### src/rtl/ifft_8point_16bit_stream.sv
// 8-point complex IFFT, 16-bit streaming, scaled by 1/8 (one halving per stage).
// Bins are accepted serially and stored bit-reversed. Three in-place radix-2
// DIT stages run one per cycle, and the samples are then streamed out in
// natural order.
//
// state  | meaning
// LOAD   | accepting bins 0..7 into the buffer at bit-reversed addresses
// ST1    | butterflies on pairs (0,1)(2,3)(4,5)(6,7), twiddle 1
// ST2    | butterflies on pairs (0,2)(4,6) with twiddle 1, and (1,3)(5,7) with twiddle +j
// ST3    | butterflies on pairs (0,4)(1,5)(2,6)(3,7) with twiddles 1, (1+j)/sqrt2, +j, (-1+j)/sqrt2
// UNLOAD | presenting buffer[counter] on the output until index 7 is accepted
module ifft_8point_16bit_stream #(
    parameter int W   = 16,
    parameter int C45 = 23170
) (
    input  logic                clk,
    input  logic                rst,
    input  logic                en,
    input  logic                in_valid,
    output logic                in_ready,
    input  logic signed [W-1:0] in_re,
    input  logic signed [W-1:0] in_im,
    output logic                out_valid,
    input  logic                out_ready,
    output logic signed [W-1:0] out_re,
    output logic signed [W-1:0] out_im,
    output logic                out_last
);

    typedef enum logic [2:0] {LOAD, ST1, ST2, ST3, UNLOAD} state_t;

    typedef struct packed {
        logic signed [W-1:0] a_re;
        logic signed [W-1:0] a_im;
        logic signed [W-1:0] b_re;
        logic signed [W-1:0] b_im;
    } bfly_t;

    // Twiddle arithmetic is done at W+2 bits so that no intermediate can wrap,
    // even for full-scale inputs.
    localparam logic signed [W+1:0]   C45_X = (W+2)'(C45);
    localparam logic signed [2*W+3:0] RND   = (2*W+4)'(1) <<< (W-2);

    state_t              state;
    logic [2:0]          cnt;
    logic signed [W-1:0] mem_re [8];
    logic signed [W-1:0] mem_im [8];
    logic signed [W-1:0] st_re  [8];
    logic signed [W-1:0] st_im  [8];
    logic [2:0]          pa;
    logic [2:0]          pb;
    logic [1:0]          ptw;
    bfly_t               bf;

    function automatic logic [2:0] bitrev3(input logic [2:0] k);
        return {k[0], k[1], k[2]};
    endfunction

    // Scale by cos(pi/4) in Q1.15, rounding half up.
    function automatic logic signed [W+1:0] mul45(input logic signed [W+1:0] d);
        logic signed [2*W+3:0] p;
        p = {{(W+2){d[W+1]}}, d} * {{(W+2){C45_X[W+1]}}, C45_X};
        p = p + RND;
        return p[2*W:W-1];
    endfunction

    // One radix-2 butterfly with a halving output: A' = (A+tB)/2 and B' = (A-tB)/2, using floor.
    function automatic bfly_t bfly(input logic signed [W-1:0] a_re,
                                   input logic signed [W-1:0] a_im,
                                   input logic signed [W-1:0] b_re,
                                   input logic signed [W-1:0] b_im,
                                   input logic [1:0]          tw);
        logic signed [W+1:0] ar, ai, br, bi, tr, ti, s_re, s_im, d_re, d_im;
        bfly_t r;
        ar = {{2{a_re[W-1]}}, a_re};
        ai = {{2{a_im[W-1]}}, a_im};
        br = {{2{b_re[W-1]}}, b_re};
        bi = {{2{b_im[W-1]}}, b_im};
        case (tw)
            2'd0: begin
                tr = br;
                ti = bi;
            end
            2'd1: begin
                tr = mul45(br - bi);
                ti = mul45(br + bi);
            end
            2'd2: begin
                tr = -bi;
                ti = br;
            end
            default: begin
                tr = mul45(-(br + bi));
                ti = mul45(br - bi);
            end
        endcase
        s_re = ar + tr;
        s_im = ai + ti;
        d_re = ar - tr;
        d_im = ai - ti;
        r.a_re = s_re[W:1];
        r.a_im = s_im[W:1];
        r.b_re = d_re[W:1];
        r.b_im = d_im[W:1];
        return r;
    endfunction

    assign in_ready = en && (state == LOAD);

    // Compute the result of the current stage for all four butterflies from the buffer.
    always_comb begin
        pa  = '0;
        pb  = '0;
        ptw = '0;
        bf  = '0;
        for (int i = 0; i < 8; i++) begin
            st_re[i] = mem_re[i];
            st_im[i] = mem_im[i];
        end
        for (int p = 0; p < 4; p++) begin
            case (state)
                ST2: begin
                    pa  = 3'((p / 2) * 4 + (p % 2));
                    pb  = pa + 3'd2;
                    ptw = (p % 2 == 1) ? 2'd2 : 2'd0;
                end
                ST3: begin
                    pa  = 3'(p);
                    pb  = pa + 3'd4;
                    ptw = 2'(p);
                end
                default: begin
                    pa  = 3'(p * 2);
                    pb  = pa + 3'd1;
                    ptw = 2'd0;
                end
            endcase
            bf = bfly(mem_re[pa], mem_im[pa], mem_re[pb], mem_im[pb], ptw);
            st_re[pa] = bf.a_re;
            st_im[pa] = bf.a_im;
            st_re[pb] = bf.b_re;
            st_im[pb] = bf.b_im;
        end
    end

    // Control FSM, buffer updates and registered output stage.
    always_ff @(posedge clk) begin
        if (!rst) begin
            state     <= LOAD;
            cnt       <= '0;
            out_valid <= 1'b0;
            out_last  <= 1'b0;
            out_re    <= '0;
            out_im    <= '0;
            for (int i = 0; i < 8; i++) begin
                mem_re[i] <= '0;
                mem_im[i] <= '0;
            end
        end else if (en) begin
            case (state)
                LOAD: begin
                    if (in_valid) begin
                        mem_re[bitrev3(cnt)] <= in_re;
                        mem_im[bitrev3(cnt)] <= in_im;
                        cnt <= cnt + 3'd1;
                        if (cnt == 3'd7) state <= ST1;
                    end
                end
                ST1, ST2: begin
                    for (int i = 0; i < 8; i++) begin
                        mem_re[i] <= st_re[i];
                        mem_im[i] <= st_im[i];
                    end
                    state <= (state == ST1) ? ST2 : ST3;
                end
                ST3: begin
                    for (int i = 0; i < 8; i++) begin
                        mem_re[i] <= st_re[i];
                        mem_im[i] <= st_im[i];
                    end
                    state     <= UNLOAD;
                    out_valid <= 1'b1;
                    out_last  <= 1'b0;
                    out_re    <= st_re[0];
                    out_im    <= st_im[0];
                end
                UNLOAD: begin
                    if (out_ready) begin
                        if (cnt == 3'd7) begin
                            state     <= LOAD;
                            cnt       <= '0;
                            out_valid <= 1'b0;
                            out_last  <= 1'b0;
                            out_re    <= '0;
                            out_im    <= '0;
                        end else begin
                            cnt      <= cnt + 3'd1;
                            out_re   <= mem_re[cnt + 3'd1];
                            out_im   <= mem_im[cnt + 3'd1];
                            out_last <= (cnt == 3'd6);
                        end
                    end
                end
                default: state <= LOAD;
            endcase
        end
    end

endmodule

### config.mk
export PLATFORM = asap7
export DESIGN_NAME = ifft_8point_16bit_stream
export DESIGN_NICKNAME = d
export VERILOG_FILES = /design/src/rtl/ifft_8point_16bit_stream.sv
export SDC_FILE = /design/constraint.sdc
export NUM_CORES = 2
export LEC_CHECK = 0
export BUFFER_PORTS_ARGS = -buffer_cell BUFx2_ASAP7_75t_R
export CAP_MARGIN = 20
export CORE_MARGIN = 0.75
export CORE_UTILIZATION = 60
export CORNER = TC
export DETAILED_ROUTE_END_ITERATION = 12
export PLACE_DENSITY = 0.79
export SLEW_MARGIN = 30
export SYNTH_ARGS = -nofsm -noshare
export SYNTH_HDL_FRONTEND = slang
export SYNTH_SLANG_ARGS = --single-unit
### constraint.sdc
# times in ps, capacitances in fF
create_clock -name clk -period 4240 [get_ports clk]
set_input_delay 212 -clock clk [delete_from_list [all_inputs] [get_ports clk]]
set_output_delay 212 -clock clk [all_outputs]
set_load 0.5 [all_outputs]
[After elaboration in Yosys (flattened, before gate mapping)]
Memory sizes are Yosys's and may differ from the RTL's.
Index checks and enable logic that the tools add are counted.
Word-level totals
  bits in registers: 40
  latch bits: 0
  RAM bits: 256
  memory bits (read-only): 0
  input port bits: 37
  output and inout port bits: 35
  logic and storage cells: 255
  memories kept: 2
Memory list
  mem_im: words 8, width 16, read ports 15, clocked after Yosys merged registers in 0, write ports 8, RTL line 47  | logic signed [W-1:0] mem_im [8];
  mem_re: words 8, width 16, read ports 15, clocked after Yosys merged registers in 0, write ports 8, RTL line 46  | logic signed [W-1:0] mem_re [8];
Cells by class
  add/sub/neg operators: 38
  $mul: 9
  div/mod/pow operators: 0
  $lt $le $gt $ge: 12
  eq/ne operators: 16
  shift operators: 0
  multiplexer cells: 113
  bitwise gates (word level): 38
  reduce and logical (&&, ||, !) cells: 21
Operator list (count)
  128-bit bitwise mux: 12
  16-bit two-way mux: 44
  36-bit by 14-bit multiplier with 31-bit output, second input constant: 9
  17-bit one-hot mux with 3 select lines: 6
  32-bit by 16-bit adder with 32-bit output, second input constant: 9
  16-bit demux with 3-bit select: 6
  16-bit by 17-bit adder with 17-bit output: 6
  16-bit by 17-bit subtractor with 17-bit output: 6
  16-bit by 16-bit adder with 17-bit output: 5
  16-bit by 16-bit subtractor with 17-bit output: 5
  16-bit one-hot mux with 2 select lines: 2
  17-bit negation with 18-bit output: 3
  16-bit negation with 17-bit output: 3
  3-bit two-way mux: 11
  1-bit OR: 32
  16-bit OR reduction: 2
  4-bit greater-or-equal comparator, second input constant: 6
  4-bit by 1-bit < comparator with 1-bit output, second input constant: 6
  1-bit two-way mux: 21
  3-bit NOT with 4-bit output: 5
  3-bit one-hot mux with 2 select lines: 3
  3-bit one-hot mux with 4 select lines: 1
  3-bit == test, second input constant: 3
  2-bit one-hot mux with 2 select lines: 2
  18 further kinds: 39

[Depth between registers and ports, before layout]
An unclocked memory read counts as a cell.
  depth after elaboration: 17
  mapped depth: 55
  mapped depth without buffers: 53

[Worst setup path before layout]
OpenSTA, ideal clock, no wires.
  path type: register -> register
  start: mem mem_im[7][0]
  end: mem mem_im[6][14]
  library setup time: 20.0 ps
  arrival time: 1737.5 ps
  required time: 4220.0 ps
  setup slack: 2482.4 ps
  cell stages (with the launch flop): 52
  buffers on the path: 1
  clock period less this slack: 1757.6 ps
  path through: DFFHQNx1 -> BUFx3 -> INVx1 -> AND2x2 -> FAx1 -> INVx1 -> MAJx2 -> MAJx2 -> MAJx2 -> OA21x2 -> OA222x2 -> NOR2x1 -> MAJx2 -> MAJx2 -> INVx1 -> MAJx2 -> MAJx2 -> FAx1 -> (+16 left out) -> MAJx2 -> MAJx2 -> MAJx2 -> MAJx2 -> MAJx2 -> MAJx2 -> MAJx2 -> MAJx2 -> INVx1 -> MAJx2 -> FAx1 -> INVx1 -> FAx1 -> NAND2x1 -> OA211x2 -> AO21x1 -> AND3x1 -> AO21x1
RTL lines (RTL line)
  start, declared: 47

==> reports/results.ini <==
[routing]
detail_route.wl_per_cell_microns=3.47
m4_length_microns=4690
drt-total-wl_microns=23100
dr.first_iter.drc_count=2233
firstDrtPassIters=5
wl_m2_microns=6510
num_vias=63620
drc=0
dr_wl_m3_microns=10700
final_antenna_net_count=0
viasPerCell=9.57

[timing]
max_slew_margin_pct=19.1
slew_violations=0
fin_ws_ps=2285
period_share_pct=46.1
fmax_mhz=511
tns_ps=0
rsz0062_at_grt=no
finalHoldViolCount=0
period_needed_ps=1955
max_slew.worst_pin.slew_ps=259
skew_ps=12.7
setup_violations=0

[final_layout]
fillers=6746
fin_nets=6703
areaGrowthSynthToFinish_pct=-0.381
num_antenna_cells=0
multi_input_area_sq_um=612
drive_above_1_share_pct=39.0
stdcell_count=6648
register_area_sq_um=86.4

[place]
dp_slack_ps=2327
dp_hpwl_microns=17800
globalplace.congestion=0.678
dp_cells=6606
portBuffers=71

[cts]
clk_latency_ps=100
htree_levels=1
cts_buffers=20
cts_tree=built
postCtsSetupRepairBufs=0
clockBufferDepth=3
post_cts_resized=0
cts_hold_buf=0
clock-root-buffer=BUFx8
cts.sinks=296
cts.clk_slew.worst_paths_ps=18

[synth]
syn_area_sq_um=769
synth_cells=6605
avgSynthCellArea_sq_um=0.116
ys_warn_count=1
syn-num-nets=7005
synth-async-reset-ratio_pct=0
synth-seq-area-share_pct=11.2
synth_cell_types=58
synth-seq-cells=296
synth_ff_type=DFFHQNx1

[critical_path]
worst-setup-path-type=reg -> reg
slowest_delay_ps=141
reg2reg_slack_ps=2285
crit_end=mem_re[5][13]
setup.worst_path.start=state[0]
critPathCaptureType=flop
rr_worst_depth=40
rr_endpoint=mem_re[5][13]
required_ps=4328
cp.arrival_ps=2044
critPathLaunchType=flop
cpMaxStageDelayCell=FAx1
worstPathMaxFanout=76
timing.rr.start=state[0]
cp_common_cell=XNOR2x2

[floorplan]
boundaryPins=72
start_util_pct=60.4
dieArea_sq_um=1390
core_sq_um=1270
rows=132
die_w_microns=37.3
die-height_microns=37.3

[grt]
grtUsagem3_pct=37.5
gr-total-overflow=0
grt_max_degree=139
busiest_layer=M2
grt.m4_usage_pct=9.97
grt.m2_usage_pct=40.9
grt_pass1_wl_microns=33000
grt_use_total_pct=19.2
first_global_vias=54524

[job]
cap_viol_max_count=0

[worst_hold_path]
hp-class=reg -> reg

[run_status]
outcome=complete, no violations

## worst min path at each step
stage                 to       from  slack (ps)  depth (start not counted)
6_report       out_im[5]  out_im[5]          58                          1
3_3_place_gp   out_im[5]  out_im[5]          58                          1
3_5_place_dp   out_im[8]  out_im[8]          58                          1
5_1_grt        out_im[8]  out_im[8]          62                          1
4_1_cts        out_im[5]  out_im[5]          59                          1
2_1_floorplan  out_im[8]  out_im[8]          56                          1
## layout by cell type, fill, tap and decap left out, types with 225 or more instances in the layout
master	netlist	layout
AND2x2	435	435
AND3x1	323	323
AO21x1	635	635
AO221x1	225	225
DFFHQNx1	296	291
FAx1	363	363
INVx1	791	790
MAJx2	290	290
NAND2x1	343	343
OA211x2	250	250
OA21x2	268	268
XNOR2x2	534	534
## Yosys cell counts (all sizes together) (12+ instances only)
library cell	n	share of area [%]
OA22	16	0.30
AND5	17	0.28
NAND2	344	3.9
OA211	250	3.8
NAND3	23	0.48
AO22	46	0.78
NOR3	23	0.48
INV	799	4.6
AND2	436	5.0
AND3	324	3.7
OA31	27	0.77
AOI21	125	1.9
AO221	226	4.3
AO211	12	0.36
NOR2	168	1.9
AOI22	40	0.76
MAJ	290	4.9
OAI21	74	1.1
OA21	268	3.6
FA	363	9.6
BUF	464	4.6
AND4	48	0.64
XNOR2	539	11
AOI211	25	0.57
AO21	638	7.3
OR2	145	1.6
XOR2	220	4.6
DFFHQN	296	11
OR4	39	0.52
OR5	25	0.38
OR3	155	1.8
AO222	21	0.48
AO32	51	0.77
AO31	33	1.0
## critical path, delay by kind of cell (launching register included)
kind            cells  cell delay [ps]
simple gates        5              139
xor+xnor            8              324
fa+ha+maj           8              458
compound gates     10              340
flops               1              116
buf+inv             9              486
## final cells by class
cell class | instances | share of cell area [%]
Inverter | 799 | 4.60
Tap cell | 331 | 1.26
Clock inverter | 7 | 0.148
Timing Repair Buffer | 140 | 1.69
Sequential cell | 296 | 11.3
Clock buffer | 29 | 1.06
Multi-Input combinational cell | 5046 | 79.9
## cells by family after synthesis
logic type | synth area share [%]
xor+xnor | 15.8
fa+ha+maj | 14.6
compound gates | 28.5
buf+inv | 9.13
flops | 11.2
simple gates | 20.7
## state kept, by name, indices dropped and copies added (netlist names)
signal	flops
mem_im	128
mem_re	128
out_im	16
out_re	16
cnt	3
state	3
out_last	1
out_valid	1
## per-stage QoR
step                      cell area (sq um)  hold WS, ps  util, %
after global routing                    766         61.9     60.1
after floorplan                         769         56.4        -
after global placement                  755         58.3     59.3
final                                   766         58.4     60.1
after detailed placement                755         58.3     59.3
after CTS                               765         58.8     60.0
## layer usage
layer / vias to the layer above / share of wire [%]
M2: 34320 / 28
M5: 72 / 4.6
M4: 875 / 20
M7: - / 0.14
M1: 21379 / -
M6: 8 / 0.43
M3: 6966 / 46
Power is left out: the tool's default activity adds up to more than one toggle a clock period on the data nets, which glitch-free logic cannot reach.
